--- config.mk ---
export PLATFORM = asap7
export DESIGN_NAME = online_digit_sched
export DESIGN_NICKNAME = d
export VERILOG_FILES = /design/src/rtl/online_div_pkg.sv /design/src/rtl/online_word_pos_cnt.sv /design/src/rtl/online_digit_sched.sv
export SDC_FILE = /design/constraint.sdc
export NUM_CORES = 1
export LEC_CHECK = 0
export BUFFER_PORTS_ARGS = -buffer_cell BUFx2_ASAP7_75t_R
export CORE_MARGIN = 1
export CORE_UTILIZATION = 43
export CORNER = TC
export DETAILED_ROUTE_END_ITERATION = 8
export SLEW_MARGIN = 0
export SYNTH_ARGS = -nofsm -noshare
export SYNTH_HDL_FRONTEND = slang
export SYNTH_SLANG_ARGS = --single-unit
--- constraint.sdc ---
# times in ps, capacitances in fF
create_clock -name clk -period 465 [get_ports clk]
set_input_delay 23.25 -clock clk [delete_from_list [all_inputs] [get_ports clk]]
set_output_delay 23.25 -clock clk [all_outputs]
set_load 2 [all_outputs]
--- src/rtl/online_div_pkg.sv ---
// Shared definitions for the online divider quotient-digit packing control.
// Holds the scheduler state encoding, the digit-count width and the default
// geometry (digits per RAM word, online delay, RAM address width).
package online_div_pkg;

  localparam int DIGIT_W          = 11;
  localparam int DEF_UNROLLING    = 64;
  localparam int DEF_ONLINE_DELAY = 3;
  localparam int DEF_ADDR_WIDTH   = 7;

  typedef enum logic [2:0] {
    ST_IDLE  = 3'd0,
    ST_PRIME = 3'd1,
    ST_RUN   = 3'd2,
    ST_FLUSH = 3'd3,
    ST_DONE  = 3'd4
  } state_e;

endpackage

--- src/rtl/online_word_pos_cnt.sv ---
// Digit position within the current RAM word plus the word index.
// Ports:
//   clk, rst   clock, synchronous active-high reset
//   clr        return to position 0 of word 0
//   inc        one digit consumed; position advances, wraps into the next word
//   pos        digit position inside the current word (0..UNROLLING-1)
//   word       index of the word the next digit lands in
//   wrap       combinational: this inc fills the current word
module online_word_pos_cnt
  import online_div_pkg::*;
#(
  parameter int UNROLLING  = DEF_UNROLLING,
  parameter int ADDR_WIDTH = DEF_ADDR_WIDTH
) (
  input  logic                         clk,
  input  logic                         rst,
  input  logic                         clr,
  input  logic                         inc,
  output logic [$clog2(UNROLLING)-1:0] pos,
  output logic [ADDR_WIDTH-1:0]        word,
  output logic                         wrap
);

  localparam int POS_W = $clog2(UNROLLING);
  localparam logic [POS_W-1:0] POS_MAX = POS_W'(UNROLLING - 1);

  logic [POS_W-1:0]      pos_d, pos_q;
  logic [ADDR_WIDTH-1:0] word_d, word_q;

  assign wrap = inc && (pos_q == POS_MAX);
  assign pos  = pos_q;
  assign word = word_q;

  always_comb begin
    pos_d  = pos_q;
    word_d = word_q;
    if (clr) begin
      pos_d  = '0;
      word_d = '0;
    end else if (inc) begin
      if (wrap) begin
        pos_d  = '0;
        word_d = word_q + ADDR_WIDTH'(1);
      end else begin
        pos_d = pos_q + POS_W'(1);
      end
    end
  end

  always_ff @(posedge clk) begin
    if (rst) begin
      pos_q  <= '0;
      word_q <= '0;
    end else begin
      pos_q  <= pos_d;
      word_q <= word_d;
    end
  end

endmodule

--- src/rtl/online_digit_sched.sv ---
// Sequencer for the online divider's quotient-digit packing datapath.
// Issues divider steps, absorbs the online delay, packs UNROLLING signed
// digits per RAM word, flushes the two-stage datapath, then pulses done.
// Ports:
//   clk, asyn_reset            clock, synchronous active-high reset
//   start, num_digits          request a division of num_digits digits
//   abort                      synchronous cancel of a running division
//   digit_valid                divider presents a quotient digit
//   div_step                   advance the divider one iteration
//   d_enable, refresh          datapath enable / word-start
//   accum                      datapath RAM word address
//   counter                    digits accepted so far
//   shift_cnt                  left alignment for the current word
//   busy, done, err            status; err is sticky until next accepted start
//
// state | meaning
// IDLE  | waiting for start
// PRIME | stepping divider through the online delay, no digits yet
// RUN   | accepting digits, packing into words
// FLUSH | two cycles draining the datapath pipeline
// DONE  | one-cycle completion pulse
module online_digit_sched
  import online_div_pkg::*;
#(
  parameter int UNROLLING    = DEF_UNROLLING,
  parameter int ONLINE_DELAY = DEF_ONLINE_DELAY,
  parameter int ADDR_WIDTH   = DEF_ADDR_WIDTH
) (
  input  logic                  clk,
  input  logic                  asyn_reset,
  input  logic                  start,
  input  logic [DIGIT_W-1:0]    num_digits,
  input  logic                  abort,
  input  logic                  digit_valid,
  output logic                  div_step,
  output logic                  d_enable,
  output logic                  refresh,
  output logic [ADDR_WIDTH-1:0] accum,
  output logic [DIGIT_W-1:0]    counter,
  output logic [DIGIT_W-1:0]    shift_cnt,
  output logic                  busy,
  output logic                  done,
  output logic                  err
);

  localparam int POS_W = $clog2(UNROLLING);
  localparam logic [POS_W-1:0]   POS_MAX  = POS_W'(UNROLLING - 1);
  localparam logic [DIGIT_W-1:0] DLY_INIT = DIGIT_W'(ONLINE_DELAY);

  state_e                state_d, state_q;
  logic [DIGIT_W-1:0]    n_d, n_q;
  logic [DIGIT_W-1:0]    dly_d, dly_q;
  logic                  flush_d, flush_q;
  logic [DIGIT_W-1:0]    flush_shift_d, flush_shift_q;
  logic                  div_step_d, div_step_q;
  logic                  d_enable_d, d_enable_q;
  logic                  refresh_d, refresh_q;
  logic [ADDR_WIDTH-1:0] accum_d, accum_q;
  logic [DIGIT_W-1:0]    counter_d, counter_q;
  logic [DIGIT_W-1:0]    shift_cnt_d, shift_cnt_q;
  logic                  busy_d, busy_q;
  logic                  done_d, done_q;
  logic                  err_d, err_q;

  logic                  cnt_clr, cnt_inc, wrap;
  logic [POS_W-1:0]      pos;
  logic [ADDR_WIDTH-1:0] word;

  online_word_pos_cnt #(
    .UNROLLING  (UNROLLING),
    .ADDR_WIDTH (ADDR_WIDTH)
  ) u_pos_cnt (
    .clk  (clk),
    .rst  (asyn_reset),
    .clr  (cnt_clr),
    .inc  (cnt_inc),
    .pos  (pos),
    .word (word),
    .wrap (wrap)
  );

  always_comb begin
    state_d       = state_q;
    n_d           = n_q;
    dly_d         = dly_q;
    flush_d       = flush_q;
    flush_shift_d = flush_shift_q;
    accum_d       = accum_q;
    counter_d     = counter_q;
    busy_d        = busy_q;
    err_d         = err_q;
    div_step_d    = 1'b0;
    d_enable_d    = 1'b0;
    refresh_d     = 1'b0;
    shift_cnt_d   = '0;
    done_d        = 1'b0;
    cnt_clr       = 1'b0;
    cnt_inc       = 1'b0;

    unique case (state_q)
      ST_IDLE: begin
        if (start && !abort) begin
          if (num_digits == '0) begin
            err_d   = 1'b1;
            state_d = ST_DONE;
          end else begin
            n_d        = num_digits;
            err_d      = 1'b0;
            counter_d  = '0;
            accum_d    = '0;
            cnt_clr    = 1'b1;
            dly_d      = DLY_INIT;
            busy_d     = 1'b1;
            div_step_d = 1'b1;
            state_d    = (ONLINE_DELAY == 0) ? ST_RUN : ST_PRIME;
          end
        end
      end
      ST_PRIME: begin
        div_step_d = 1'b1;
        if (dly_q <= DIGIT_W'(1)) state_d = ST_RUN;
        else                      dly_d   = dly_q - DIGIT_W'(1);
      end
      ST_RUN: begin
        if (digit_valid) begin
          cnt_inc    = 1'b1;
          d_enable_d = 1'b1;
          refresh_d  = (pos == '0);
          accum_d    = word;
          counter_d  = counter_q + DIGIT_W'(1);
          if (counter_d == n_q) begin
            state_d = ST_FLUSH;
            flush_d = 1'b0;
            // Unfilled slots of the last word, so it ends up left-aligned.
            flush_shift_d = wrap ? '0 : DIGIT_W'(POS_MAX - pos);
          end
        end
        div_step_d = (counter_d < n_q);
      end
      ST_FLUSH: begin
        d_enable_d  = 1'b1;
        shift_cnt_d = flush_shift_q;
        if (flush_q) state_d = ST_DONE;
        else         flush_d = 1'b1;
      end
      ST_DONE: begin
        done_d  = 1'b1;
        busy_d  = 1'b0;
        state_d = ST_IDLE;
      end
      default: state_d = ST_IDLE;
    endcase

    if (abort && state_q != ST_IDLE) begin
      state_d     = ST_IDLE;
      div_step_d  = 1'b0;
      d_enable_d  = 1'b0;
      refresh_d   = 1'b0;
      accum_d     = '0;
      counter_d   = '0;
      shift_cnt_d = '0;
      busy_d      = 1'b0;
      done_d      = 1'b0;
      cnt_clr     = 1'b1;
      cnt_inc     = 1'b0;
    end
  end

  always_ff @(posedge clk) begin
    if (asyn_reset) begin
      state_q       <= ST_IDLE;
      n_q           <= '0;
      dly_q         <= '0;
      flush_q       <= 1'b0;
      flush_shift_q <= '0;
      div_step_q    <= 1'b0;
      d_enable_q    <= 1'b0;
      refresh_q     <= 1'b0;
      accum_q       <= '0;
      counter_q     <= '0;
      shift_cnt_q   <= '0;
      busy_q        <= 1'b0;
      done_q        <= 1'b0;
      err_q         <= 1'b0;
    end else begin
      state_q       <= state_d;
      n_q           <= n_d;
      dly_q         <= dly_d;
      flush_q       <= flush_d;
      flush_shift_q <= flush_shift_d;
      div_step_q    <= div_step_d;
      d_enable_q    <= d_enable_d;
      refresh_q     <= refresh_d;
      accum_q       <= accum_d;
      counter_q     <= counter_d;
      shift_cnt_q   <= shift_cnt_d;
      busy_q        <= busy_d;
      done_q        <= done_d;
      err_q         <= err_d;
    end
  end

  assign div_step  = div_step_q;
  assign d_enable  = d_enable_q;
  assign refresh   = refresh_q;
  assign accum     = accum_q;
  assign counter   = counter_q;
  assign shift_cnt = shift_cnt_q;
  assign busy      = busy_q;
  assign done      = done_q;
  assign err       = err_q;

endmodule
--- asap7_excerpts/config.mk ---
# Excerpt of asap7/config.mk
# A value set with ?= is a default, which the design's own settings replace.
export DONT_USE_CELLS          = *x1p*_ASAP7* *xp*_ASAP7*
export DONT_USE_CELLS          += SDF* ICG*
export IO_PLACER_H             ?= M4
export IO_PLACER_V             ?= M5
export MIN_ROUTING_LAYER       ?= M2
export MIN_CLK_ROUTING_LAYER   ?= M4
export MAX_ROUTING_LAYER       ?= M7
--- asap7_excerpts/tech.lef ---
# Excerpt of asap7/lef/asap7_tech_1x_201209.lef
LAYER M1
  TYPE ROUTING ;
  DIRECTION VERTICAL ;
  PITCH 0.036 ;
  WIDTH 0.018 ;
END M1
LAYER M2
  TYPE ROUTING ;
  DIRECTION HORIZONTAL ;
  WIDTH 0.018 ;
  PITCH 0.045 0.036 ;
END M2
LAYER M3
  TYPE ROUTING ;
  DIRECTION VERTICAL ;
  PITCH 0.036 ;
  WIDTH 0.018 ;
END M3
LAYER M4
  TYPE ROUTING ;
  DIRECTION HORIZONTAL ;
  PITCH 0.048 ;
  WIDTH 0.024 ;
END M4
LAYER M5
  TYPE ROUTING ;
  DIRECTION VERTICAL ;
  PITCH 0.048 ;
  WIDTH 0.024 ;
END M5
LAYER M6
  TYPE ROUTING ;
  DIRECTION HORIZONTAL ;
  PITCH 0.064 ;
  WIDTH 0.032 ;
END M6
LAYER M7
  TYPE ROUTING ;
  DIRECTION VERTICAL ;
  PITCH 0.064 ;
  WIDTH 0.032 ;
  TYPE ROUTING ;
  DIRECTION VERTICAL ;
END M7
# Excerpt of asap7/lef/asap7sc7p5t_28_R_1x_220121a.lef
SITE asap7sc7p5t
  CLASS CORE ;
  SIZE 0.054 BY 0.270 ;
END asap7sc7p5t
--- asap7_excerpts/setRC.tcl ---
# Excerpt of asap7/setRC.tcl
# Resistance in kohm and capacitance in fF, per um of wire. Final timing uses extracted values instead.
set_layer_rc -layer M2 -resistance 4.62311E-02 -capacitance 1.84542E-01
set_layer_rc -layer M3 -resistance 3.63251E-02 -capacitance 1.53955E-01
set_layer_rc -layer M4 -resistance 2.03083E-02 -capacitance 1.89434E-01
set_layer_rc -layer M5 -resistance 1.93005E-02 -capacitance 1.71593E-01
set_layer_rc -layer M6 -resistance 1.18619E-02 -capacitance 1.76146E-01
set_layer_rc -layer M7 -resistance 1.25311E-02 -capacitance 1.47030E-01
set_wire_rc -signal -resistance 3.23151E-02 -capacitance 1.73323E-01
set_wire_rc -clock -resistance 5.13971E-02 -capacitance 1.44549E-01
--- asap7_excerpts/cells.lib ---
/* An excerpt, not the whole library; the values are those that the flow read. Cells: for some kinds
   of gate, the type with the most total area after synthesis (run 1). Some cells of the worst setup
   path after layout (run 1) are included. Some of that path's arcs have their delay table, with
   only the index points near the path's slews and loads. Of an arc's conditions, only those that
   set its delay on the path are kept. The other tables are samples, cut to their first index
   points. Units and nominal conditions, the same in each file, are given once. Everything else is
   left out. */
/* asap7/lib/NLDM/asap7sc7p5t_AO_RVT_TT_nldm_211120.lib.gz */
library (asap7sc7p5t_AO_RVT_TT_nldm_211120) {
  delay_model : table_lookup;
  capacitive_load_unit (1,ff);
  leakage_power_unit : "1pW";
  time_unit : "1ps";
  voltage_unit : "1V";
  nom_temperature : 25;
  nom_voltage : 0.7;
  operating_conditions (PVT_0P7V_25C) {
    process : 1;
    temperature : 25;
    voltage : 0.7;
  }
  lu_table_template (delay_template_7x7_x1) {
    variable_1 : input_net_transition;
    variable_2 : total_output_net_capacitance;
  }
  cell (AO21x1_ASAP7_75t_R) {
    area : 0.08748;
    leakage_power () {
      value : 121.333;
    }
    pin (Y) {
      direction : output;
      function : "(A1 * A2) + (B)";
    }
    pin (A1) {
      direction : input;
      capacitance : 0.556025;
      rise_capacitance : 0.556025;
      fall_capacitance : 0.547479;
    }
    pin (A2) {
      direction : input;
      capacitance : 0.57002;
      rise_capacitance : 0.57002;
      fall_capacitance : 0.56961;
    }
    pin (B) {
      direction : input;
      capacitance : 0.570737;
      rise_capacitance : 0.56451;
      fall_capacitance : 0.570737;
    }
  }
  cell (AO32x1_ASAP7_75t_R) {
    area : 0.11664;
    pin (Y) {
      direction : output;
      function : "(A1 * A2 * A3) + (B1 * B2)";
      timing () {
        related_pin : "B1";
        timing_sense : positive_unate;
        timing_type : combinational;
        when : "(A1 * A2 * !A3 * B2)";
        cell_fall (delay_template_7x7_x1) {
          index_1 ("40, 80");
          index_2 ("0.72, 1.44");
          values ( \
            "38.9899, 42.4135", \
            "48.9623, 52.5583" \
          );
        }
      }
    }
    pin (A1) {
      direction : input;
      capacitance : 0.502399;
      rise_capacitance : 0.498511;
      fall_capacitance : 0.502399;
    }
    pin (A2) {
      direction : input;
      capacitance : 0.416872;
      rise_capacitance : 0.416872;
      fall_capacitance : 0.413182;
    }
    pin (A3) {
      direction : input;
      capacitance : 0.465327;
      rise_capacitance : 0.465327;
      fall_capacitance : 0.461051;
    }
    pin (B1) {
      direction : input;
      capacitance : 0.443051;
      rise_capacitance : 0.443051;
      fall_capacitance : 0.443037;
    }
    pin (B2) {
      direction : input;
      capacitance : 0.401133;
      rise_capacitance : 0.401133;
      fall_capacitance : 0.395474;
    }
  }
}
/* asap7/lib/NLDM/asap7sc7p5t_SEQ_RVT_TT_nldm_220123.lib */
library (asap7sc7p5t_SEQ_RVT_TT_nldm_220123) {
  lu_table_template (delay_template_7x7) {
    variable_1 : input_net_transition;
    variable_2 : total_output_net_capacitance;
  }
  power_lut_template (passive_power_template_7x1) {
    variable_1 : input_transition_time;
  }
  cell (DFFHQNx1_ASAP7_75t_R) {
    area : 0.2916;
    leakage_power () {
      value : 229.737;
    }
    pin (QN) {
      direction : output;
      function : "IQN";
      timing () {
        related_pin : "CLK";
        timing_sense : non_unate;
        timing_type : rising_edge;
        cell_fall (delay_template_7x7) {
          index_1 ("10, 20, 40");
          index_2 ("5.76, 11.52, 23.04");
          values ( \
            "73.1098, 93.7363, 131.906", \
            "76.3841, 97.0178, 135.181", \
            "82.014, 102.663, 140.816" \
          );
        }
      }
    }
    pin (CLK) {
      direction : input;
      capacitance : 0.474736;
      rise_capacitance : 0.474467;
      fall_capacitance : 0.474736;
      internal_power () {
        when : "(!D * !QN)";
        fall_power (passive_power_template_7x1) {
          index_1 ("5, 10, 20");
          values ( \
            "0.573837, 0.570405, 0.564506" \
          );
        }
      }
    }
    pin (D) {
      direction : input;
      capacitance : 0.558822;
      rise_capacitance : 0.558822;
      fall_capacitance : 0.555706;
    }
    ff (IQN,IQNN) {
      clocked_on : "CLK";
      next_state : "!D";
    }
  }
}
/* asap7/lib/NLDM/asap7sc7p5t_SIMPLE_RVT_TT_nldm_211120.lib.gz */
library (asap7sc7p5t_SIMPLE_RVT_TT_nldm_211120) {
  lu_table_template (delay_template_7x7_x1) {
    variable_1 : input_net_transition;
    variable_2 : total_output_net_capacitance;
  }
  cell (AND2x2_ASAP7_75t_R) {
    area : 0.08748;
    pin (Y) {
      direction : output;
      function : "(A * B)";
      timing () {
        related_pin : "B";
        timing_sense : positive_unate;
        timing_type : combinational;
        cell_fall (delay_template_7x7_x1) {
          index_1 ("10, 20, 40");
          index_2 ("1.44, 2.88");
          values ( \
            "20.6979, 23.8095", \
            "24.3725, 27.4639", \
            "30.8326, 34.0313" \
          );
        }
      }
    }
    pin (A) {
      direction : input;
      capacitance : 0.483326;
      rise_capacitance : 0.483326;
      fall_capacitance : 0.470103;
    }
    pin (B) {
      direction : input;
      capacitance : 0.526322;
      rise_capacitance : 0.526025;
      fall_capacitance : 0.526322;
    }
  }
  cell (OR2x2_ASAP7_75t_R) {
    area : 0.08748;
    pin (Y) {
      direction : output;
      function : "(A) + (B)";
      timing () {
        related_pin : "B";
        timing_sense : positive_unate;
        timing_type : combinational;
        cell_fall (delay_template_7x7_x1) {
          index_1 ("40, 80, 160");
          index_2 ("1.44, 2.88, 5.76");
          values ( \
            "33.2661, 36.7419, 42.4701", \
            "41.655, 45.286, 51.1951", \
            "53.1033, 57.0376, 63.2255" \
          );
        }
      }
    }
    pin (A) {
      direction : input;
      capacitance : 0.506717;
      rise_capacitance : 0.495458;
      fall_capacitance : 0.506717;
    }
    pin (B) {
      direction : input;
      capacitance : 0.520764;
      rise_capacitance : 0.520764;
      fall_capacitance : 0.519559;
    }
  }
  cell (OR4x1_ASAP7_75t_R) {
    area : 0.10206;
    pin (Y) {
      direction : output;
      function : "(A) + (B) + (C) + (D)";
      timing () {
        related_pin : "B";
        timing_sense : positive_unate;
        timing_type : combinational;
        cell_fall (delay_template_7x7_x1) {
          index_1 ("40, 80");
          index_2 ("2.88, 5.76, 11.52");
          values ( \
            "52.866, 63.899, 83.5631", \
            "60.4896, 71.8317, 91.7006" \
          );
        }
      }
    }
    pin (A) {
      direction : input;
      capacitance : 0.596175;
      rise_capacitance : 0.596175;
      fall_capacitance : 0.592498;
    }
    pin (B) {
      direction : input;
      capacitance : 0.551855;
      rise_capacitance : 0.541074;
      fall_capacitance : 0.551855;
    }
    pin (C) {
      direction : input;
      capacitance : 0.547777;
      rise_capacitance : 0.537029;
      fall_capacitance : 0.547777;
    }
    pin (D) {
      direction : input;
      capacitance : 0.567232;
      rise_capacitance : 0.554792;
      fall_capacitance : 0.567232;
    }
  }
  cell (OR5x1_ASAP7_75t_R) {
    area : 0.11664;
    pin (Y) {
      direction : output;
      function : "(A) + (B) + (C) + (D) + (E)";
      timing () {
        related_pin : "B";
        timing_sense : positive_unate;
        timing_type : combinational;
        cell_fall (delay_template_7x7_x1) {
          index_1 ("5, 10, 20, 40");
          index_2 ("5.76, 11.52");
          values ( \
            "63.9474, 84.4972", \
            "65.0112, 85.5596", \
            "67.1346, 87.6673", \
            "71.4489, 92.0036" \
          );
        }
      }
    }
    pin (A) {
      direction : input;
      capacitance : 0.516661;
      rise_capacitance : 0.516661;
      fall_capacitance : 0.515297;
    }
    pin (B) {
      direction : input;
      capacitance : 0.469667;
      rise_capacitance : 0.458156;
      fall_capacitance : 0.469667;
    }
    pin (C) {
      direction : input;
      capacitance : 0.468006;
      rise_capacitance : 0.456165;
      fall_capacitance : 0.468006;
    }
    pin (D) {
      direction : input;
      capacitance : 0.468636;
      rise_capacitance : 0.457041;
      fall_capacitance : 0.468636;
    }
    pin (E) {
      direction : input;
      capacitance : 0.505944;
      rise_capacitance : 0.493509;
      fall_capacitance : 0.505944;
    }
  }
  cell (XNOR2x1_ASAP7_75t_R) {
    area : 0.17496;
    pin (Y) {
      direction : output;
      function : "(A * B) + (!A * !B)";
      timing () {
        related_pin : "B";
        timing_sense : positive_unate;
        timing_type : combinational;
        when : "A";
        cell_fall (delay_template_7x7_x1) {
          index_1 ("20, 40");
          index_2 ("0.72, 1.44");
          values ( \
            "22.696, 25.1206", \
            "28.4958, 30.9651" \
          );
        }
      }
    }
    pin (A) {
      direction : input;
      capacitance : 1.51956;
      rise_capacitance : 1.48636;
      fall_capacitance : 1.51956;
    }
    pin (B) {
      direction : input;
      capacitance : 1.51635;
      rise_capacitance : 1.50544;
      fall_capacitance : 1.51635;
    }
  }
  cell (XNOR2x2_ASAP7_75t_R) {
    area : 0.16038;
    leakage_power () {
      value : 236.537;
    }
    pin (Y) {
      direction : output;
      function : "(A * B) + (!A * !B)";
    }
    pin (A) {
      direction : input;
      capacitance : 0.972655;
      rise_capacitance : 0.968393;
      fall_capacitance : 0.972655;
    }
    pin (B) {
      direction : input;
      capacitance : 0.940348;
      rise_capacitance : 0.940348;
      fall_capacitance : 0.83577;
    }
  }
}
Word-level counts from Yosys, hierarchy flattened
Cells that the tools add are included.
- input port bits: 16
- output and inout bits: 35
- bits in registers: 85
- $add $sub $neg: 5
- reductions and logical operators: 26
- mux-type cells: 39
- magnitude comparators: 2
- bitwise logic cells: 4
- equality and inequality tests: 13
- operators by type and width (kind ; number):
    2-to-1 mux 11 bit ; 8
    one-hot mux 11 bit (2 select lines) ; 2
    2-to-1 mux 7 bit ; 3
    2-to-1 mux 3 bit ; 6
    AND reduction 3 bit ; 5
    inequality test 2 bit (second input constant) ; 7
    one-hot mux 7 bit (2 select lines) ; 1
    2-to-1 mux 1 bit ; 13
    one-hot mux 3 bit (4 select lines) ; 1
    adder 11 x 1 -> 11 bit (second input constant) ; 1
    == test 11 bit ; 1
    less-or-equal comparator 11 x 1 -> 1 bit (second input constant) ; 1
    logical NOT 11 bit ; 1
    less-than comparator 11 bit ; 1
    subtractor 11 x 1 -> 11 bit (second input constant) ; 1
    AND reduction 4 bit ; 2
    nonzero test 2 bit ; 4
    adder 7 x 1 -> 7 bit (second input constant) ; 1
    subtractor 6 x 6 -> 7 bit (first input constant) ; 1
    adder 6 x 1 -> 6 bit (second input constant) ; 1
    == test 3 x 2 -> 1 bit (second input constant) ; 2
    == test 6 bit (second input constant) ; 1
    logical NOT 6 bit ; 1
    2-to-1 mux 6 bit ; 1
    14 further kinds ; 23

Depth between registers and ports, before layout
Gate-level depths: netlist (run 1).
- word-level depth: 6
- depth in mapped cells: 10

By module
From an unflattened synthesis (run 1), not the netlist that was laid out.
- cells, all modules: 483
- area total of the unflattened synthesis: 60.405 um^2
- modules (own cells, without submodules) (module ; sequential area each (um^2) ; cells an instance ; area each (um^2) ; times used):
    online_digit_sched ; 18.079 ; 406 ; 50.680 ; 1
    online_word_pos_cnt ; 3.791 ; 77 ; 9.725 ; 1

Worst setup path before layout (run 1)
No wires, ideal clock.
- path kind: register to register
- start point: register state_q[0]
- end point: register u_pos_cnt.word_q[6], in the netlist u_pos_cnt.word[6]
- path buffers: 1
- path slack: 104.6 ps
- cell stages (with the launch flop): 9
- period minus slack after synthesis: 360.4 ps
- data arrival time: 343.1 ps
- required time: 447.7 ps
- path through: DFFHQNx1 -> BUFx4f -> NAND2x2 -> OR3x1 -> OR5x1 -> OR4x1 -> OR5x1 -> XOR2x2 -> AND2x2
- longest elaborated chain between the ends: 5
- elaborated cells between the ends (all ways): 11
- RTL lines (element ; line ; text):
    start, declared ; online_digit_sched.sv:50 ; state_e state_d, state_q;
    start signal, assigned ; online_digit_sched.sv:186 ; state_q <= state_d;
    == test 3 x 2 -> 1 bit / nonzero test 3 bit (equally long branches) ; online_digit_sched.sv:100, online_digit_sched.sv:154 ;
    2-to-1 mux 1 bit / logical AND 1 bit (equally long branches) ; online_digit_sched.sv:100, online_digit_sched.sv:154 ;
    2-to-1 mux 1 bit ; online_digit_sched.sv:154 ; if (abort && state_q != ST_IDLE) begin
    logical AND 1 bit ; online_word_pos_cnt.sv:30 ; assign wrap = inc && (pos_q == POS_MAX);
    AND reduction 2 bit (no source line) ; - ;
    end signal, assigned ; online_word_pos_cnt.sv:56 ; word_q <= word_d;
    end, declared ; online_word_pos_cnt.sv:28 ; logic [ADDR_WIDTH-1:0] word_d, word_q;
Parallel ways exist; a longest one is shown, timed or not.
A chain may end at the register's enable or synchronous reset.

Worst setup path in the final report (run 1)
- start point: register counter_q[1], in the netlist counter[1]
- end point: register flush_q
- longest elaborated chain between the ends: 4
- RTL lines (element ; line ; text):
    start, declared ; online_digit_sched.sv:59 ; logic [DIGIT_W-1:0] counter_d, counter_q;
    start signal, assigned ; online_digit_sched.sv:195 ; counter_q <= counter_d;
    adder 11 x 1 -> 11 bit ; online_digit_sched.sv:130 ; counter_d = counter_q + DIGIT_W'(1);
    == test 11 bit ; online_digit_sched.sv:131 ; if (counter_d == n_q) begin
    inequality test 2 bit (no source line) ; - ;
    AND reduction 3 bit (no source line) ; - ;
    end signal, assigned ; online_digit_sched.sv:189 ; flush_q <= flush_d;
    end, declared ; online_digit_sched.sv:53 ; logic flush_d, flush_q;
No other way between the ends.

Use of the excerpt's cells after synthesis (run 1)
- cells by type (library cell ; number ; area (um^2)):
    DFFHQNx1 ; 75 ; 21.870
    XNOR2x2 ; 21 ; 3.368
    AO21x1 ; 35 ; 3.062
    AND2x2 ; 32 ; 2.799
    OR4x1 ; 11 ; 1.123
    OR5x1 ; 7 ; 0.816
    OR2x2 ; 8 ; 0.700
    XNOR2x1 ; 2 ; 0.350
    AO32x1 ; 2 ; 0.233
    other types (29) ; 297 ; 27.483
    all cells ; 490 ; 61.805

Slew, load and delay along the final worst setup path (run 1)
Loads are pin plus wire capacitance. Wire resistance can move a delay away from a plain table lookup.
- path kind: register to register
- clock arrival at the launching flip-flop: 64.5 ps
- arc by arc (library cell ; arc ; edges ; wire delay to the input (ps) ; input slew (ps) ; fanout ; load capacitance (fF) ; arc delay (ps) ; output arrival (ps)):
    DFFHQNx1 ; CLK->QN ; rise->fall ; 0.0 ; 24.8 ; 11 ; 8.54 ; 87.4 ; 151.9
    OR4x1 ; B->Y ; fall->fall ; 0.5 ; 74.2 ; 6 ; 4.56 ; 65.7 ; 218.1
    OR2x2 ; B->Y ; fall->fall ; 0.5 ; 43.2 ; 2 ; 2.46 ; 36.3 ; 255.0
    OR3x1 ; C->Y ; fall->fall ; 0.1 ; 15.8 ; 2 ; 2.49 ; 38.1 ; 293.2
    XNOR2x1 ; B->Y ; fall->fall ; 0.2 ; 25.1 ; 1 ; 0.66 ; 24.0 ; 317.4
    OR5x1 ; B->Y ; fall->fall ; 0.1 ; 12.7 ; 7 ; 7.64 ; 71.8 ; 389.2
    AO32x1 ; B1->Y ; fall->fall ; 0.3 ; 66.0 ; 1 ; 0.65 ; 45.1 ; 434.6
    AND2x2 ; B->Y ; fall->fall ; 0.0 ; 12.2 ; 1 ; 0.58 ; 19.6 ; 454.3
- data arrival time: 454.3 ps
- required time: 526.3 ps
- path slack: 72.0 ps

==> flow_summary.yaml, run 1 <==
global_route:
  grt_pass1_wl_um: 2050
  grt-ovfl-total: 0
  grt_pass1_vias: 4194
  grt_max_degree: 28
  gr-usage-all-layers: 0.0822
worst_setup_path:
  crit_type: "reg2reg"
  slowest_delay_ps: 87
  path_cells: "OR4x1 -> OR2x2 -> OR3x1 -> XNOR2x1 -> OR5x1 -> AO32x1 -> AND2x2"
  r2r_start: "counter[1]"
  timing.rr.end: "flush_q"
  r2r_slack_ps: 72
  cp_top_family: "simple AND/OR/NAND/NOR gates"
  crit_slowest_cell: "DFFHQNx1"
  rr_worst_depth: 7
  cp.arrival_ps: 454
  critPathBufInv: 0
  cp_data_required_time_ps: 526
  endpoint_kind: "register"
  crit_fanout: 11
  endpoint: "flush_q"
  cp-start-kind: "register"
  cp.depth: 7
  startpoint: "counter[1]"
drt:
  viasPerCell: 7.06
  drtIter0Drc: 97
  ant_nets: 0
  vias: 4447
  wl_um: 1280
  post_drt_wl_per_cell_um: 2.03
  first_pass_iters: 3
  post-route-drc-count: 0
final_layout:
  nets: 553
  insertedDiodeCount: 0
  filler_cell_count: 717
  syn2layout_area_growth_pct: 10.6
  instances_no_fill: 630
  drive_gt1_frac: 0.380
die:
  die_w_um: 14.0
  core_area_um2: 142
  die_height_um: 14.0
  ios: 51
  initial_utilization: 0.436
  dieArea_um2: 196
  rows: 44
placement:
  place.gp.congestion: 0.558
  dp_hpwl_um: 925
  port_buffers: 45
  placed_cells: 600
  pre_cts_slack_ps: 78.2
clock_network:
  clk_latency_ps: 65
  cts_buffers: 9
  cts_tree: "done"
  cts_num_sinks: 75
  root_buffer: "BUFx4"
  clk_pin_slew_ps: 25
  h-tree-depth: 3
  cts_buffer_depth: 2
power:
  ir_drop_mv: 2.54
  finalPower_uw: 626
  p_leak_nw: 63.2
  powerDensity_nw_per_um2: 9160
sta:
  rsz0062_at_grt: "false"
  setup_violations: 0
  relSlewSlack: 0.713
  worst_pin_slew_ps: 92.0
  fin_crit_sh: 0.845
  clock_skew_ps: 4.21
  post-route-min-period_ps: 393
  finalHoldViolCount: 0
  layout_setup_ws_ps: 72.0
  fmax_mhz: 2540
  final_max_slew_viol_count: 0
  setup_tns_ps: 0
  timing.hold.ws_ps: 3.87
yosys:
  synth.largest_area_cell: "DFFHQNx1"
  synthArstFlopShare: 0
  syn-cell-area_um2: 61.8
  ys_types: 38
  yosysMostFrequentCell: "DFFHQNx1"
  synth_seq_area_share: 0.354
  yosys_warnings: 1
  synth_area_per_cell_um2: 0.126
  synth_cells: 490
  synth_seq_cells: 75
  post-synth-top-area-fraction: 0.354
  synth_top_flop_cell: "DFFHQNx1"
  ys_top_cells_by_area: "DFFHQNx1, XNOR2x2, AO21x1"
  synth_commonest_cells: "DFFHQNx1, INVx1, AO21x1, NAND2x1"
run_status:
  status: "complete, no violations"
run:
  max-cap-violations: 0
min_path:
  min_path_type: "in2reg"
## cells by family (layout without fill, tap and decap cells)
kind of cell | count (synthesis) | count (layout) | synth area share
other | 1 | 5 | 0.000708
AO/OA/AOI/OAI | 118 | 118 | 0.217
buffers and inverters | 85 | 133 | 0.0800
XOR/XNOR | 30 | 30 | 0.0783
AND/OR/NAND/NOR | 179 | 179 | 0.266
adder cells (fa/ha/maj) | 2 | 2 | 0.00425
flip-flops | 75 | 75 | 0.354
## sequential cells by signal, summed over array words and instances (netlist names)
| signal | count |
|---|---|
| accum | 7 |
| busy | 1 |
| counter | 11 |
| d_enable | 1 |
| div_step | 1 |
| dly_q | 11 |
| done | 1 |
| err | 1 |
| flush_q | 1 |
| flush_shift_q | 6 |
| n_q | 11 |
| refresh | 1 |
| shift_cnt | 6 |
| state_q | 3 |
| u_pos_cnt.pos | 6 |
| u_pos_cnt.word | 7 |
## through the flow
stage                      util  area (µm²)
after floorplan               -        62.0
after global placement    0.463        65.7
after detailed placement  0.463        65.7
after CTS                 0.482        68.3
after global routing      0.482        68.3
final                     0.482        68.3
## worst min-delay path by stage
stage / from / slack (ps) / cells past startpoint / endpoint
floorplan: num_digits[0] / 43 / 1 / n_q[0]
global placement: asyn_reset / 55 / 2 / dly_q[2]
detailed placement: asyn_reset / 55 / 2 / dly_q[2]
CTS: abort / 3 / 4 / u_pos_cnt.pos[0]
global route: abort / 3 / 4 / u_pos_cnt.pos[0]
finish: abort / 4 / 4 / u_pos_cnt.pos[0]
## what timing repair did
action                                  4_1_cts  5_1_grt
resized for setup                             0        0
endpoints found under the setup margin        0        0
hold buffers                                 14        0
hold endpoints to repair                     18        0
setup buffers                                 0        0
## power breakdown
group / internal [mW] / total, mW / switching (mW)
combinational: 0.117 / 0.248 / 0.131
sequential: 0.228 / 0.255 / 0.0264
clock: 0.0549 / 0.123 / 0.0685
total: 0.400 / 0.626 / 0.226
## cell usage in the layout (no fill, tap or decap), types with 5 or more instances in the layout
master | Yosys | routed
DFFHQNx1 | 75 | 75
BUFx2 | 25 | 61
INVx1 | 52 | 52
NAND2x1 | 35 | 35
AO21x1 | 35 | 35
AND3x1 | 32 | 32
AND2x2 | 32 | 32
OA211x2 | 26 | 26
OA21x2 | 23 | 23
XNOR2x2 | 21 | 21
OR3x1 | 20 | 20
NOR2x1 | 18 | 18
OR4x1 | 11 | 11
AND4x1 | 10 | 10
AOI21x1 | 9 | 9
BUFx4 | 0 | 9
OR2x2 | 8 | 8
OAI22x1 | 8 | 8
OR5x1 | 7 | 7
XOR2x2 | 7 | 7
BUFx3 | 4 | 6
TIELOx1 | 1 | 5
## tightest hold or removal path, stage by stage
cell and delay [ps]:
BUFx2 19, AO21x1 19, NAND2x1 7, AND3x1 15
## per-layer routing
metal	vias up	routed length, µm	GRT usage
M7	-	0	0
M6	0	0	0
M5	0	33	0.0205
M4	39	96	0.0294
M3	219	626	0.162
M2	2420	524	0.188
M1	1769	-	-
## cell type report
class | count | area, µm² | share of cell area
multi-input cells | 329 | 34.9 | 0.511
flip-flops and latches | 75 | 21.9 | 0.320
repair buffers | 65 | 4.83 | 0.0706
well taps | 88 | 2.57 | 0.0376
inverters | 52 | 2.27 | 0.0333
clock buffers | 13 | 1.39 | 0.0203
clock inverters | 3 | 0.248 | 0.00363
tie cells | 5 | 0.219 | 0.00320
(Power assumes the default switching activity.)
==> inputs of run 2 (changes only) <==
--- a/config.mk
+++ b/config.mk
@@ -10,6 +10,7 @@
 export CORE_UTILIZATION = 43
 export CORNER = TC
 export DETAILED_ROUTE_END_ITERATION = 8
+export PLACE_DENSITY = 0.66
 export SLEW_MARGIN = 0
 export SYNTH_ARGS = -nofsm -noshare
 export SYNTH_HDL_FRONTEND = slang
==> constraint.sdc (replaced) <==
# times in ps, capacitances in fF
create_clock -name clk -period 330 [get_ports clk]
set_input_delay 16.5 -clock clk [delete_from_list [all_inputs] [get_ports clk]]
set_output_delay 16.5 -clock clk [all_outputs]
set_load 2 [all_outputs]
==> run 2 against run 1 <==
  * Non-clock buffer count rose by 45
  * Sequential share of layout area is 2.2 points lower
  * Combinational power grew 54%
  * Critical path depth up 1
  * Cell area up 7.5%
  * Cell count up 7.1%
  * Core utilization up 3.6 points
==> flow_summary.yaml, run 2 (synthesis results as in run 1) <==
sta:
  finalHoldViolCount: 0
  setup_violations: 0
  worst_pin_slew_ps: 82.1
  fmax_mhz: 3050
  setup_tns_ps: 0
  relSlewSlack: 0.744
  post-route-min-period_ps: 328
  fin_crit_sh: 0.993
  clock_skew_ps: 4.64
  layout_setup_ws_ps: 2.26
  final_max_slew_viol_count: 0
  rsz0062_at_grt: "true"
worst_setup_path:
  crit_type: "reg2reg"
  endpoint_kind: "register"
  cp.arrival_ps: 392
  path_cells: "OR4x1 -> OR2x2 -> OR3x1 -> XNOR2x1 -> OR5x1 -> BUFx6f -> AO32x1 -> AND2x2"
  cp_data_required_time_ps: 394
  critPathBufInv: 1
  cp_top_family: "simple AND/OR/NAND/NOR gates"
  crit_fanout: 7
  slowest_delay_ps: 65
  cp-start-kind: "register"
  crit_slowest_cell: "DFFHQNx1"
clock_network:
  root_buffer: "BUFx4"
  clk_latency_ps: 66
  cts_buffer_depth: 2
  cts_num_sinks: 75
  cts_buffers: 9
  h-tree-depth: 3
  cts_tree: "done"
  clk_pin_slew_ps: 28
global_route:
  grt-ovfl-total: 0
  grt_pass1_vias: 4311
  grt_max_degree: 24
  gr-usage-all-layers: 0.0809
  grt_pass1_wl_um: 2040
run:
  max-cap-violations: 0
placement:
  place.gp.congestion: 0.541
  port_buffers: 45
  placed_cells: 632
  pre_cts_slack_ps: -1.22
  dp_hpwl_um: 913
power:
  ir_drop_mv: 4.76
  finalPower_uw: 949
  p_leak_nw: 71.8
  powerDensity_nw_per_um2: 12900
die:
  core_area_um2: 142
  initial_utilization: 0.436
  rows: 44
  dieArea_um2: 196
  die_w_um: 14.0
  ios: 51
  die_height_um: 14.0
drt:
  post-route-drc-count: 0
  drtIter0Drc: 86
  vias: 4571
  ant_nets: 0
  wl_um: 1240
  post_drt_wl_per_cell_um: 1.84
  first_pass_iters: 4
  dr_wl_m3_um: 576
  wl_m4_um: 84
  viasPerCell: 6.77
  wirelength_m2_um: 539
run_status:
  status: "complete, no violations"
final_layout:
  layout_commonest_cell: "DFFHQNx1"
  instances_no_fill: 675
  drive_gt1_frac: 0.433
  layout_common_cells: "DFFHQNx1, BUFx2, INVx1"
  nets: 598
  insertedDiodeCount: 0
  syn2layout_area_growth_pct: 18.8
min_path:
  min_path_type: "in2reg"
[run 2: final timing paths]
check                                       from           end  slack (ps)  cells past startpoint
worst min register to register  flush_shift_q[5]  shift_cnt[5]          56                      1
worst max register to register        counter[1]       flush_q           2                      8
worst min-delay path                  asyn_reset     dly_q[10]           7                      5
worst max-delay path                  counter[1]       flush_q           2                      8
[run 2: final cells by class]
cell class                 count  area [µm²]
fill                         746        68.3
multi-input combinational    329        35.2
sequential                    75        21.9
timing repair buffer         110        8.76
tap                           88        2.57
inverter                      52        2.29
clock buffer                  11        1.56
clock inverter                 5        1.01
tie                            5       0.219
[run 2: where the power goes]
part           total, mW  internal (mW)  switching [mW]
clock network      0.217          0.103           0.114
registers          0.351          0.321          0.0298
logic              0.381          0.184           0.197
[run 2: metrics by stage]
stage / instance area (µm²) / hold slack [ps] / util
4_1_cts: 73.3 / 5.54 / 0.517
3_5_place_dp: 68.8 / 49.1 / 0.486
6_report: 73.5 / 6.95 / 0.518
3_3_place_gp: 68.8 / 47.5 / 0.486
2_1_floorplan: 62.2 / 35.9 / -
5_1_grt: 73.5 / 7.63 / 0.518
[run 2: tightest hold or removal path: cells and delay by family]
family        cells  cell delay, ps
buf+inv           4              56
simple gates      1              17
[run 2: per-layer routing]
layer / share of wire / vias up / GRT usage
M7: 0 / - / 0
M4: 0.068 / 48 / 0.0204
M6: 0 / 0 / 0
M1: - / 1860 / -
M3: 0.46 / 219 / 0.148
M5: 0.033 / 0 / 0.0307
M2: 0.43 / 2444 / 0.197
[run 2: repair_timing]
action | CTS | global route
endpoints found under the hold margin | 22 | 0
pin swaps | 1 | 6
setup buffers | 0 | 1
resized for setup | 0 | 2
setup endpoints to repair | 2 | 14
hold buffers | 26 | 0
==> inputs of run 3 (changes only) <==
--- a/config.mk
+++ b/config.mk
@@ -5,12 +5,13 @@
 export SDC_FILE = /design/constraint.sdc
 export NUM_CORES = 1
 export LEC_CHECK = 0
+export ABC_AREA = 1
 export BUFFER_PORTS_ARGS = -buffer_cell BUFx2_ASAP7_75t_R
 export CORE_MARGIN = 1
 export CORE_UTILIZATION = 43
 export CORNER = TC
 export DETAILED_ROUTE_END_ITERATION = 8
-export PLACE_DENSITY = 0.66
+export PLACE_DENSITY = 0.65
 export SLEW_MARGIN = 0
 export SYNTH_ARGS = -nofsm -noshare
 export SYNTH_HDL_FRONTEND = slang
==> run 3 against run 2 <==
  * The flow now finishes with violations (negative setup slack)
  * Total power decreased by 2.7%
  * Routed wire length rose by 18%
  * Synthesized cell count rose by 24%
  * Synthesized area grew 15%
  * Core utilization up 0.68 points
  * Worst hold slack improved by 0.16 ps
  * Sequential power shrank 5%
  * Sequential cell count unchanged
  * Register-to-register slack worse by 16 ps
  * Die area is 13% higher
  * Worst setup slack worse by 16 ps
  * Non-clock buffer count rose by 27
  * Largest power group unchanged
  * Highest routed layer unchanged
==> flow_summary.yaml, run 3 <==
worst_setup_path:
  path_cells: "NOR2x2 -> NAND2x2 -> NOR2x2 -> NOR2x1 -> OAI21x1 -> NAND2x1 -> NOR2x2 -> NAND2x2 -> NOR2x2 -> NAND2x2 -> NOR2x2 -> AND2x2 -> NOR2x1"
  cp.arrival_ps: 396
  endpoint: "flush_shift_q[0]"
  endpoint_kind: "register"
  crit_slowest_cell: "DFFHQNx1"
  startpoint: "counter[1]"
  cp-start-kind: "register"
  slowest_delay_ps: 66
  timing.rr.end: "flush_shift_q[0]"
  cp_data_required_time_ps: 383
  crit_fanout: 6
  rr_worst_depth: 13
  r2r_start: "counter[1]"
  r2r_slack_ps: -14
  crit_type: "reg2reg"
  crit_top_cell: "NOR2x2"
yosys:
  synth_cells: 606
  ys_top_cells_by_area: "DFFHQNx1, NOR2x1, INVx1"
  yosys_warnings: 1
  syn-cell-area_um2: 71.4
  post-synth-top-area-fraction: 0.306
  synth.largest_area_cell: "DFFHQNx1"
  synth_area_per_cell_um2: 0.118
  synthArstFlopShare: 0
  ys_types: 36
  synth_seq_area_share: 0.306
  yosysMostFrequentCell: "INVx1"
  synth_top_flop_cell: "DFFHQNx1"
  synth_seq_cells: 75
  synth_commonest_cells: "INVx1, NOR2x1, DFFHQNx1"
die:
  die_height_um: 14.9
  ios: 51
  dieArea_um2: 221
  core_area_um2: 163
  rows: 47
  initial_utilization: 0.438
  die_w_um: 14.9
sta:
  fin_crit_sh: 1.04
  layout_setup_ws_ps: -13.6
  clock_skew_ps: 4.12
  setup_tns_ps: -74.1
  rsz0062_at_grt: "true"
  timing.hold.ws_ps: 7.11
  final_max_slew_viol_count: 0
  relSlewSlack: 0.729
  fmax_mhz: 2910
  finalHoldViolCount: 0
  worst_pin_slew_ps: 86.6
  post-route-min-period_ps: 344
  setup_violations: 6
power:
  clkPwrFrac: 0.193
  power_frac_seq: 0.362
  power_switching_share: 0.396
  p_leak_nw: 85.0
  ir_drop_mv: 3.31
  powerDensity_nw_per_um2: 10800
  comb_power_share: 0.445
  p_int_uw: 558
  total_switching_power_uw: 365
clock_network:
  clk_latency_ps: 66
  clk_pin_slew_ps: 26
  cts_tree: "done"
  h-tree-depth: 3
  cts_buffers: 9
  root_buffer: "BUFx4"
  cts_buffer_depth: 2
  cts_num_sinks: 75
drt:
  first_pass_iters: 4
  post_drt_wl_per_cell_um: 1.76
  wl_um: 1470
  drtIter0Drc: 91
  wirelength_m2_um: 563
  dr_wl_m3_um: 761
  vias: 5244
  routed.top_layer: "M5"
  ant_nets: 0
  wl_m4_um: 102
  viasPerCell: 6.28
  post-route-drc-count: 0
final_layout:
  nets: 752
  multi_input_area_um2: 43.2
  layout_commonest_cell: "INVx1"
  drive_gt1_frac: 0.394
  final-seq-area_um2: 21.9
  instances_no_fill: 835
  syn2layout_area_growth_pct: 20.0
  insertedDiodeCount: 0
  filler_cell_count: 862
  fin_area_um2: 85.6
  layout_common_cells: "INVx1, NOR2x1, DFFHQNx1"
global_route:
  grt_pass1_wl_um: 2420
  grt-ovfl-total: 0
  gr-usage-all-layers: 0.0843
  grt_pass1_vias: 5189
  grt_max_degree: 23
placement:
  placed_cells: 785
  dp_hpwl_um: 1140
  placed_area_um2: 81.0
  port_buffers: 45
  place.gp.congestion: 0.576
run:
  max-cap-violations: 0
min_path:
  min_path_type: "in2reg"
run_status:
  violations: "negative setup slack"
  status: "complete, but fails checks"
## run 3: how the worst min path moves through the flow
stage | start | to | cells after the start
2_1_floorplan | num_digits[10] | n_q[10] | 1
3_3_place_gp | num_digits[4] | n_q[4] | 2
3_5_place_dp | num_digits[4] | n_q[4] | 2
4_1_cts | num_digits[4] | n_q[4] | 4
5_1_grt | num_digits[4] | n_q[4] | 4
6_report | num_digits[4] | n_q[4] | 4
## run 3: repair_timing
action	4_1_cts	5_1_grt
setup endpoints to repair	6	11
gates cloned	1	0
setup buffers	4	3
pin swaps	6	23
gates resized for setup	1	4
hold endpoints to repair	21	0
hold buffers	27	0
## run 3: through the flow
step	util	power, mW	setup slack [ps]
after floorplan	-	0.675	-10.9
after global placement	0.497	0.741	-15.8
after detailed placement	0.497	0.744	-21.5
after CTS	0.522	0.924	-12.6
after global routing	0.525	0.956	-25.6
final	0.525	0.923	-13.6
## run 3: logic make-up (layout without fill, tap and decap cells)
family / Yosys count / after routing / synth area share
AOI/OAI and AO/OA: 142 / 142 / 0.212
other: 1 / 5 / 0.000613
buffers and inverters: 132 / 262 / 0.0960
xor gates and xnor gates: 25 / 25 / 0.0562
and+or+nand+nor: 231 / 232 / 0.328
DFF: 75 / 75 / 0.306
## run 3: power by group through the flow
stage          Sequential [mW]  Combinational, mW  Clock, mW
4_1_cts                  0.334              0.408      0.181
3_3_place_gp             0.346              0.395          0
2_1_floorplan            0.344              0.331          0
5_1_grt                  0.336              0.431      0.190
6_report                 0.334              0.411      0.178
3_5_place_dp             0.346              0.398          0
## run 3: layer usage
metal | vias to the layer above | GRT usage
M4 | 44 | 0.0286
M1 | 2157 | -
M5 | 0 | 0.0205
M3 | 221 | 0.181
M7 | - | 0
M2 | 2822 | 0.177
M6 | 0 | 0
## run 3: worst max-delay path, delay by kind of cell, from the launching register on
| kind | cells | cell delay (ps) |
|---|---|---|
| AO/OA/AOI/OAI | 1 | 12 |
| AND/OR/NAND/NOR | 12 | 249 |
| flip-flops | 1 | 66 |
## run 3: cell type report
cell class / count / share of cell area
Timing Repair Buffer: 137 / 0.129
Sequential cell: 75 / 0.256
Clock inverter: 4 / 0.00460
Tie cell: 5 / 0.00255
Clock buffer: 12 / 0.0148
Inverter: 109 / 0.0569
Tap cell: 94 / 0.0320
Multi-Input combinational cell: 399 / 0.504
